## config.mk

```make
export PLATFORM = asap7
export DESIGN_NAME = mem_access_unit
export DESIGN_NICKNAME = d
export VERILOG_FILES = /design/src/rtl/cr16_mem_pkg.sv /design/src/rtl/byte_lane_extract.sv /design/src/rtl/mem_access_unit.sv
export SDC_FILE = /design/constraint.sdc
export NUM_CORES = 1
export LEC_CHECK = 0
export ABC_AREA = 0
export BUFFER_PORTS_ARGS = -buffer_cell BUFx4_ASAP7_75t_R
export CORE_MARGIN = 1
export CORE_UTILIZATION = 35
export CORNER = BC
export CTS_CLUSTER_DIAMETER = 50
export CTS_CLUSTER_SIZE = 30
export DETAILED_ROUTE_END_ITERATION = 6
export RECOVER_POWER = 100
export REMOVE_ABC_BUFFERS = 1
export SYNTH_ARGS = -nofsm -noshare
export SYNTH_HDL_FRONTEND = slang
export SYNTH_SLANG_ARGS = --single-unit
```

## constraint.sdc

```tcl
# times in ps, capacitances in fF
create_clock -name clk -period 460 [get_ports clk]
set_input_delay 69 -clock clk [delete_from_list [all_inputs] [get_ports clk]]
set_output_delay 69 -clock clk [all_outputs]
set_load 0.5 [all_outputs]
```

## src/rtl/cr16_mem_pkg.sv

```systemverilog
// Shared definitions for the CR16 memory access path: FSM state encoding,
// operation codes, byte-lane enable constants and a lane-enable helper.
package cr16_mem_pkg;

  localparam logic [1:0] ST_IDLE   = 2'd0;
  localparam logic [1:0] ST_ACCESS = 2'd1;
  localparam logic [1:0] ST_DONE   = 2'd2;
  localparam logic [1:0] ST_ERR    = 2'd3;

  typedef enum logic [1:0] {
    OP_FETCH = 2'd0,
    OP_LOAD  = 2'd1,
    OP_STORE = 2'd2
  } op_t;

  localparam logic [1:0] BE_LO   = 2'b01;
  localparam logic [1:0] BE_HI   = 2'b10;
  localparam logic [1:0] BE_WORD = 2'b11;

  // Little-endian lane enables: byte accesses pick the lane from addr[0].
  function automatic logic [1:0] lane_be(input logic is_byte, input logic a0);
    if (!is_byte) return BE_WORD;
    return a0 ? BE_HI : BE_LO;
  endfunction

endpackage

```

## src/rtl/byte_lane_extract.sv

```systemverilog
// Selects one byte lane of a bus word by address bit 0 and sign- or
// zero-extends it to the full data width. Purely combinational; shared with
// the datapath for LDB-style instructions.
module byte_lane_extract #(
  parameter int DATA_W = 16
) (
  input  logic [DATA_W-1:0] i_data,
  input  logic              i_sel_hi,
  input  logic              i_signed,
  output logic [DATA_W-1:0] o_data
);

  logic [7:0] w_lane;
  logic       w_fill;

  assign w_lane = i_sel_hi ? i_data[15:8] : i_data[7:0];
  assign w_fill = i_signed & w_lane[7];
  assign o_data = {{(DATA_W-8){w_fill}}, w_lane};

endmodule

```

## src/rtl/mem_access_unit.sv

```systemverilog
// Memory access unit: sequences instruction fetches and data loads/stores
// over one memory port with variable latency, byte lanes, extension,
// misalignment detection and an ack timeout.
//
// Bus handshake: mem_req is held high for the whole access with mem_addr,
// mem_we, mem_be and mem_wdata stable; the access completes in the cycle
// mem_ack is sampled high, and mem_rdata is valid in that same cycle.
// mem_ack is ignored whenever mem_req is low.
module mem_access_unit
  import cr16_mem_pkg::*;
#(
  parameter int DATA_W  = 16,
  parameter int ADDR_W  = 16,
  parameter int TIMEOUT = 64
) (
  input  logic              clk,
  input  logic              reset,
  input  logic              fetch_req,
  input  logic              ld_req,
  input  logic              st_req,
  input  logic [ADDR_W-1:0] addr_in,
  input  logic [DATA_W-1:0] st_data,
  input  logic              size_byte,
  input  logic              ld_signed,
  output logic              busy,
  output logic              done,
  output logic              err,
  output logic [DATA_W-1:0] rdata,
  output logic [DATA_W-1:0] instr,
  output logic              mem_req,
  output logic              mem_we,
  output logic [1:0]        mem_be,
  output logic [ADDR_W-1:0] mem_addr,
  output logic [DATA_W-1:0] mem_wdata,
  input  logic              mem_ack,
  input  logic [DATA_W-1:0] mem_rdata,
  output logic [1:0]        dbg_state
);

  localparam int CNT_W = (TIMEOUT > 2) ? $clog2(TIMEOUT) : 1;
  localparam logic [CNT_W-1:0] CNT_LAST = CNT_W'(TIMEOUT - 1);

  logic [1:0]        r_state;
  logic [1:0]        w_next_state;
  op_t               r_op;
  logic [ADDR_W-1:0] r_addr;
  logic              r_byte;
  logic              r_signed;
  logic [DATA_W-1:0] r_wdata;
  logic [1:0]        r_be;
  logic [CNT_W-1:0]  r_cnt;
  logic [DATA_W-1:0] r_rdata;
  logic [DATA_W-1:0] r_instr;

  logic              w_any_req;
  op_t               w_op;
  logic              w_byte;
  logic              w_misalign;
  logic              w_timeout;
  logic              w_accept;
  logic [DATA_W-1:0] w_wdata_fmt;
  logic [DATA_W-1:0] w_ext;

  assign w_any_req  = st_req | ld_req | fetch_req;
  assign w_byte     = (w_op != OP_FETCH) & size_byte;
  assign w_misalign = addr_in[0] & ~w_byte;
  assign w_timeout  = (r_cnt == CNT_LAST) & ~mem_ack;
  assign w_accept   = (r_state == ST_IDLE) & w_any_req;

  // Request arbitration: store beats load beats fetch; losers are dropped.
  always_comb begin
    w_op = OP_FETCH;
    if (st_req)      w_op = OP_STORE;
    else if (ld_req) w_op = OP_LOAD;
  end

  // Store data formatting: a byte store replicates the low byte on both lanes.
  always_comb begin
    w_wdata_fmt = st_data;
    if (w_byte) begin
      w_wdata_fmt        = '0;
      w_wdata_fmt[15:0]  = {st_data[7:0], st_data[7:0]};
    end
  end

  byte_lane_extract #(
    .DATA_W (DATA_W)
  ) u_lane (
    .i_data   (mem_rdata),
    .i_sel_hi (r_addr[0]),
    .i_signed (r_signed),
    .o_data   (w_ext)
  );

  // State register.
  always_ff @(posedge clk) begin
    if (reset) r_state <= ST_IDLE;
    else       r_state <= w_next_state;
  end

  // Next-state logic.
  always_comb begin
    w_next_state = r_state;
    case (r_state)
      ST_IDLE: begin
        if (w_any_req) w_next_state = w_misalign ? ST_ERR : ST_ACCESS;
      end
      ST_ACCESS: begin
        if (mem_ack)        w_next_state = ST_DONE;
        else if (w_timeout) w_next_state = ST_ERR;
      end
      ST_DONE: w_next_state = ST_IDLE;
      ST_ERR:  w_next_state = ST_IDLE;
      default: w_next_state = ST_IDLE;
    endcase
  end

  // Outputs decoded from state; bus strobes only during ACCESS.
  always_comb begin
    busy    = 1'b0;
    done    = 1'b0;
    err     = 1'b0;
    mem_req = 1'b0;
    mem_we  = 1'b0;
    mem_be  = 2'b00;
    case (r_state)
      ST_ACCESS: begin
        busy    = 1'b1;
        mem_req = 1'b1;
        mem_we  = (r_op == OP_STORE);
        mem_be  = r_be;
      end
      ST_DONE: begin
        busy = 1'b1;
        done = 1'b1;
      end
      ST_ERR:  err = 1'b1;
      default: ;
    endcase
  end

  // Operation latch (MAR/MDR), wait counter and result capture on ack.
  always_ff @(posedge clk) begin
    if (reset) begin
      r_op     <= OP_FETCH;
      r_addr   <= '0;
      r_byte   <= 1'b0;
      r_signed <= 1'b0;
      r_wdata  <= '0;
      r_be     <= 2'b00;
      r_cnt    <= '0;
      r_rdata  <= '0;
      r_instr  <= '0;
    end else begin
      if (w_accept) begin
        r_op     <= w_op;
        r_addr   <= addr_in;
        r_byte   <= w_byte;
        r_signed <= ld_signed;
        r_wdata  <= w_wdata_fmt;
        r_be     <= lane_be(w_byte, addr_in[0]);
        r_cnt    <= '0;
      end
      if (r_state == ST_ACCESS) begin
        if (mem_ack) begin
          if (r_op == OP_FETCH)     r_instr <= mem_rdata;
          else if (r_op == OP_LOAD) r_rdata <= r_byte ? w_ext : mem_rdata;
        end else if (!w_timeout) begin
          r_cnt <= r_cnt + CNT_W'(1);
        end
      end
    end
  end

  assign mem_addr  = r_addr;
  assign mem_wdata = r_wdata;
  assign rdata     = r_rdata;
  assign instr     = r_instr;
  assign dbg_state = r_state;

endmodule
```

==> impl_metrics.tcl, run 1 <==
set metrics [dict create \
    power.leakage_nw 39.8 \
    status "finished, final reports clean" \
    holdWs_ps 43.1 \
    cp-end-kind "flip-flop" \
    dp_hpwl_um 872 \
    gp_congestion 0.544 \
    grtUsageTotal_pct 7.43 \
    synth_area_leader_cell "DFFHQNx1" \
    n_antenna_cell 0 \
    drv_slew 0 \
    power_per_cell_area_nw_per_um2 9800 \
    rsz0062_at_grt "no" \
    drc_errors 0 \
    yosys.cell_count.top_type "DFFHQNx1" \
    report.final.hold_viol_count 0 \
    die_h_um 14.2 \
    start_util_pct 36.0 \
    avgSynthCellArea_um2 0.126 \
    clock_path_buffers 2 \
    max_clock_freq_mhz 3320 \
    overflow 0 \
    yosysWarnings 1 \
    ys_seq_area_share_pct 43.8 \
    finalCriticalPeriod_ps 301 \
    synth_commonest_cells "DFFHQNx1 (78), INVx1 (73), OA211x2 (65)" \
    period_share_pct 65.5 \
    critical_path_required_ps 500 \
    htreeDepth 3 \
    p_int_mw 0.480 \
    yosys.area.top_type_share_pct 43.8 \
    dr_wl_m4_um 95 \
    nNetsFinal 575 \
    clkPwrFrac_pct 25.4 \
    num_vias 4040 \
    wl_m2_um 462 \
    wl_m3_um 573 \
    clockRootBuffer "BUFx4" \
    clkSinkCount 78 \
    cts_tree "done" \
    min_path_type "flip-flop to flip-flop" \
    seqPwrFrac_pct 47.3 \
    synth_area_leaders "DFFHQNx1 (44%), OA211x2 (15%), AO21x1 (8.8%)" \
    grt_pass1_vias 3899 \
    ys.flop_type "DFFHQNx1" \
    ios 129 \
    cts-buffers-inserted 9 \
    vias_per_cell 6.61 \
    tightest_slew_ps 214 \
    clk_pin_slew_worst_paths_ps 18 \
    worstPathMaxFanout 38 \
    synthDistinctLibCells 23 \
    ir_drop_uv 2010 \
    drive_above_1_share_pct 45.5 \
    setup_violations 0 \
    core_area_um2 144 \
    die_w_um 14.2 \
    ys_ff_latch 78 \
    ys_async_sr_fraction_pct 0 \
    first_pass_iters 4 \
    arrival_ps 341 \
    clk_latency_ps 47 \
    numPortBuffers 128 \
    ant_nets 0 \
    synthCells 413 \
    placementRows 44 \
    fin_cells 611 \
    drtIter0Drc 84 \
    final.setup_skew_ps 2.91 \
    cts_resized 0 \
    cts_setup_buffers 0 \
    grt_start_max_net_pins 39 \
    post_drt_wl_per_cell_um 2.00 \
    dp.cells 596 \
    critPathKind "flip-flop to flip-flop" \
    max-slew-margin-rel_pct 33.2 \
    dieArea_um2 201 \
    grt_pass1_wl_um 1870 \
    power_switching_mw 0.171 \
    start_kind "flip-flop" \
    postCtsHoldBufs 0 \
    reg2reg_depth 4 \
    max_cap_viol_count 0 \
    hold_depth 1 \
    syn_area_um2 51.9 \
    p_sw_share_pct 26.3 \
    wirelength_um 1220 \
    area_growth_pct 28.1 \
    totalNegativeSetupSlack_ps 0 \
    power_frac_comb_pct 27.3 \
]
layout make-up:
type	count	area, um^2
inverter	75	3.34
clock buffer	15	1.60
tap	88	2.57
fill	757	77.8
sequential	78	22.7
timing repair buffer	131	13.3
multi-input combinational	224	23.0
layer usage:
metal,GRT usage (%),vias up,part of all wire (%)
M7,0,-,0
M6,0,0,0
M5,4.14,0,7.5
M4,2.40,105,7.8
M3,14.3,235,47
M2,15.7,2101,38
M1,-,1599,-
power by group through the flow:
stage	Clock, mW	Sequential [mW]	Combinational (mW)
2_1_floorplan	0	0.315	0.104
3_3_place_gp	0	0.317	0.178
3_5_place_dp	0	0.317	0.180
4_1_cts	0.168	0.308	0.180
5_1_grt	0.175	0.309	0.187
6_report	0.165	0.308	0.178
flip-flops by register name (all words and copies together) (netlist names), 2 cells and up:
name and count:
mem_wdata 16, r_cnt 6, mem_addr 16, instr 16, dbg_state 2, rdata 16
r_be 2, r_op 2
critical path, stage by stage (launching register included):
cell	delay [ps]
DFFHQNx1	61
AND2x2	55
NAND2x1	70
BUFx2	49
OA211x2	31
cell families (layout without fill, tap and decap cells):
logic type / count (synthesis) / count (layout) / synth area share, %
flops: 78 / 78 / 43.8
compound gates: 148 / 148 / 31.3
buf+inv: 111 / 221 / 11.9
simple gates: 76 / 76 / 13.0
placed cells by master, fill, tap and decap left out, types with 4 or more instances in the layout:
cell type / count
AND3x1: 5
OAI21x1: 4
OA21x2: 13
AO32x1: 4
AOI221x1: 8
NOR2x1: 13
AND2x2: 12
OA211x2: 65
INVx1: 74
BUFx2: 6
DFFHQNx1: 78
AO21x1: 52
BUFx4: 136
OR3x1: 4
NAND2x1: 36
final timing paths:
kind	start	endpoint	slack (ps)
max	dbg_state[1]	mem_wdata[9]	159
min	rdata[9]	rdata[9]	43
max reg2reg	dbg_state[1]	mem_wdata[9]	159
min reg2reg	rdata[9]	rdata[9]	43
per-stage QoR:
| step | util (%) | power, mW | instance area, um^2 | setup slack, ps |
|---|---|---|---|---|
| after floorplan | - | 0.420 | 49.1 | 142 |
| after global placement | 45.0 | 0.496 | 65.0 | 169 |
| after detailed placement | 45.0 | 0.497 | 65.0 | 168 |
| after CTS | 46.1 | 0.656 | 66.6 | 184 |
| after global routing | 46.1 | 0.671 | 66.5 | 147 |
| final | 46.1 | 0.652 | 66.5 | 159 |
No activity file was read; power rests on OpenSTA's default activity.
==> run 2, diff against run 1 <==
Settings changed: ABC_AREA 0 to 1.
Clock period 460 ps to 240 ps, I/O delays scaled along.
==> impl_metrics.tcl, run 2 <==
set metrics [dict create \
    overflow 0 \
    drc_errors 0 \
    drive_above_1_share_pct 31.0 \
    placementRows 46 \
    clk_pin_slew_worst_paths_ps 18 \
    crit_chain "INVx6 -> NOR2x2 -> NAND2x1 -> NOR2x1 -> BUFx3 -> AOI21x1 -> OA21x2" \
    htreeDepth 3 \
    status "finished, final reports clean" \
    critPathKind "flip-flop to flip-flop" \
    mostFrequentLayoutCells "BUFx4 (137), INVx1 (122), AOI21x1 (81)" \
    use_m4_pct 4.67 \
    max_clock_freq_mhz 4470 \
    synth_area_leaders "DFFHQNx1 (40%), AOI21x1 (17%), INVx1 (9.4%)" \
    synth_area_leader_cell "DFFHQNx1" \
    yosys.area.top_type_share_pct 40.4 \
    synth_commonest_cells "INVx1 (121), AOI21x1 (81), DFFHQNx1 (78)" \
    final_common_cell "BUFx4" \
    ant_nets 0 \
    die_h_um 14.7 \
    worstPathMaxFanout 24 \
    die_w_um 14.7 \
    synth_compound_area_share_pct 31.4 \
    num_vias 4016 \
    setup_violations 0 \
    postCtsHoldBufs 0 \
    period_share_pct 93.3 \
    dp_hpwl_um 921 \
    drtIter0Drc 33 \
    reg2reg_depth 7 \
    synth_comb_area_leader "compound AO/OA/AOI/OAI gates" \
    grt_pass1_wl_um 1930 \
    use_m2_pct 15.0 \
    fin_area_um2 72.5 \
    cts_setup_buffers 0 \
    final.setup_skew_ps 3.00 \
    syn_area_um2 56.3 \
    nNetsFinal 654 \
    power.leakage_nw 42.6 \
    tightest_slew_ps 122 \
    max_cap_viol_count 0 \
    yosys.cell_count.top_type "INVx1" \
    cpPeakStageDelay_ps 62 \
    synthXorXnorAreaFrac_pct 0 \
    start_kind "flip-flop" \
    top_usage_layer "M2" \
    use_m3_pct 13.1 \
    ys_async_sr_fraction_pct 0 \
    cp_slowest_cell "DFFHQNx1" \
    finalPower_mw 1.30 \
    ys_seq_area_share_pct 40.4 \
    power_per_cell_area_nw_per_um2 18000 \
    hold_depth 3 \
    yosysWarnings 1 \
    first_pass_iters 3 \
    dieArea_um2 215 \
    start_util_pct 35.8 \
    n_antenna_cell 0 \
    ys_ff_latch 78 \
    min_path_type "input port to flip-flop" \
    core_area_um2 157 \
    cts-buffers-inserted 9 \
    numPortBuffers 128 \
    grt_pass1_vias 4057 \
    max-slew-margin-rel_pct 61.9 \
    ir_drop_uv 4930 \
    arrival_ps 264 \
    rsz0062_at_grt "no" \
    yosys.area_share.simple_pct 14.3 \
    clock_path_buffers 2 \
    finalCriticalPeriod_ps 224 \
    synthCells 475 \
    clk_latency_ps 48 \
    vias_per_cell 5.78 \
    clkSinkCount 78 \
    ys.flop_type "DFFHQNx1" \
    dpl_cell_area_um2 71.0 \
    area_growth_pct 29.0 \
    cts_resized 0 \
    gp_congestion 0.547 \
    cp-end-kind "flip-flop" \
    report.final.hold_viol_count 0 \
    grtUsageTotal_pct 7.10 \
    clockRootBuffer "BUFx4" \
    grt_start_max_net_pins 45 \
    synthDistinctLibCells 25 \
    cts_tree "done" \
    wirelength_um 1200 \
    post-route-util_pct 46.2 \
    synthAdderAreaFrac_pct 0 \
    drv_slew 0 \
    avgSynthCellArea_um2 0.118 \
    post_drt_wl_per_cell_um 1.72 \
    ios 129 \
    critical_path_required_ps 281 \
]
run 2: cell count changes in the layout (fill, tap and decap cells not counted), moves of 7 or more:
cell / before / now
AOI221x1: 8 / 1
AOI21x1: 2 / 81
OA21x2: 13 / 21
OAI21x1: 4 / 19
INVx1: 74 / 122
AND2x2: 12 / 4
AO21x1: 52 / 42
NAND2x1: 36 / 49
OA211x2: 65 / 0
run 2: layer usage:
metal | wire length (um) | vias to the layer above
M2 | 495 | 2051
M6 | 0 | 0
M1 | - | 1701
M5 | 44 | 0
M4 | 139 | 49
M7 | 0 | -
M3 | 516 | 215
run 2: cell families (layout without fill, tap and decap cells):
logic type	count (synthesis)	count (layout)
AND/OR/NAND/NOR	83	83
AO/OA/AOI/OAI	164	164
buffers and inverters	150	278
flip-flops	78	78
run 2: path summary, 6_finish.rpt:
kind | start | to | slack [ps]
setup / recovery | dbg_state[1] | instr[9] | 16
hold / removal | addr_in[8] | mem_addr[8] | 4
setup reg to reg | dbg_state[1] | instr[9] | 16
hold reg to reg | r_be[1] | r_be[1] | 44
run 2: stage by stage:
step	hold WS, ps	setup slack [ps]	setup TNS, ps	std cells
2_1_floorplan	30.7	-111	-2857	449
3_3_place_gp	43.4	42.3	0	679
3_5_place_dp	43.4	40.0	0	679
4_1_cts	1.84	20.2	0	695
5_1_grt	0.484	8.56	0	695
6_report	3.83	16.1	0	695
run 2: critical path: cells and delay by family, from the launching register on:
family	cells	cell delay, ps
buf+inv	2	52
simple gates	3	59
compound gates	2	32
flops	1	62
run 2: power breakdown:
part           total, mW  switching (mW)  internal [mW]
clock              0.361           0.173          0.187
sequential         0.589          0.0296          0.560
combinational      0.353           0.172          0.180
run 2: area by class of cell:
class | instances | area (um^2)
Clock inverter | 1 | 0.0729
Clock buffer | 15 | 1.85
Inverter | 124 | 5.60
Fill cell | 866 | 84.4
Timing Repair Buffer | 138 | 14.0
Sequential cell | 78 | 22.7
Tap cell | 92 | 2.68
Multi-Input combinational cell | 247 | 25.6
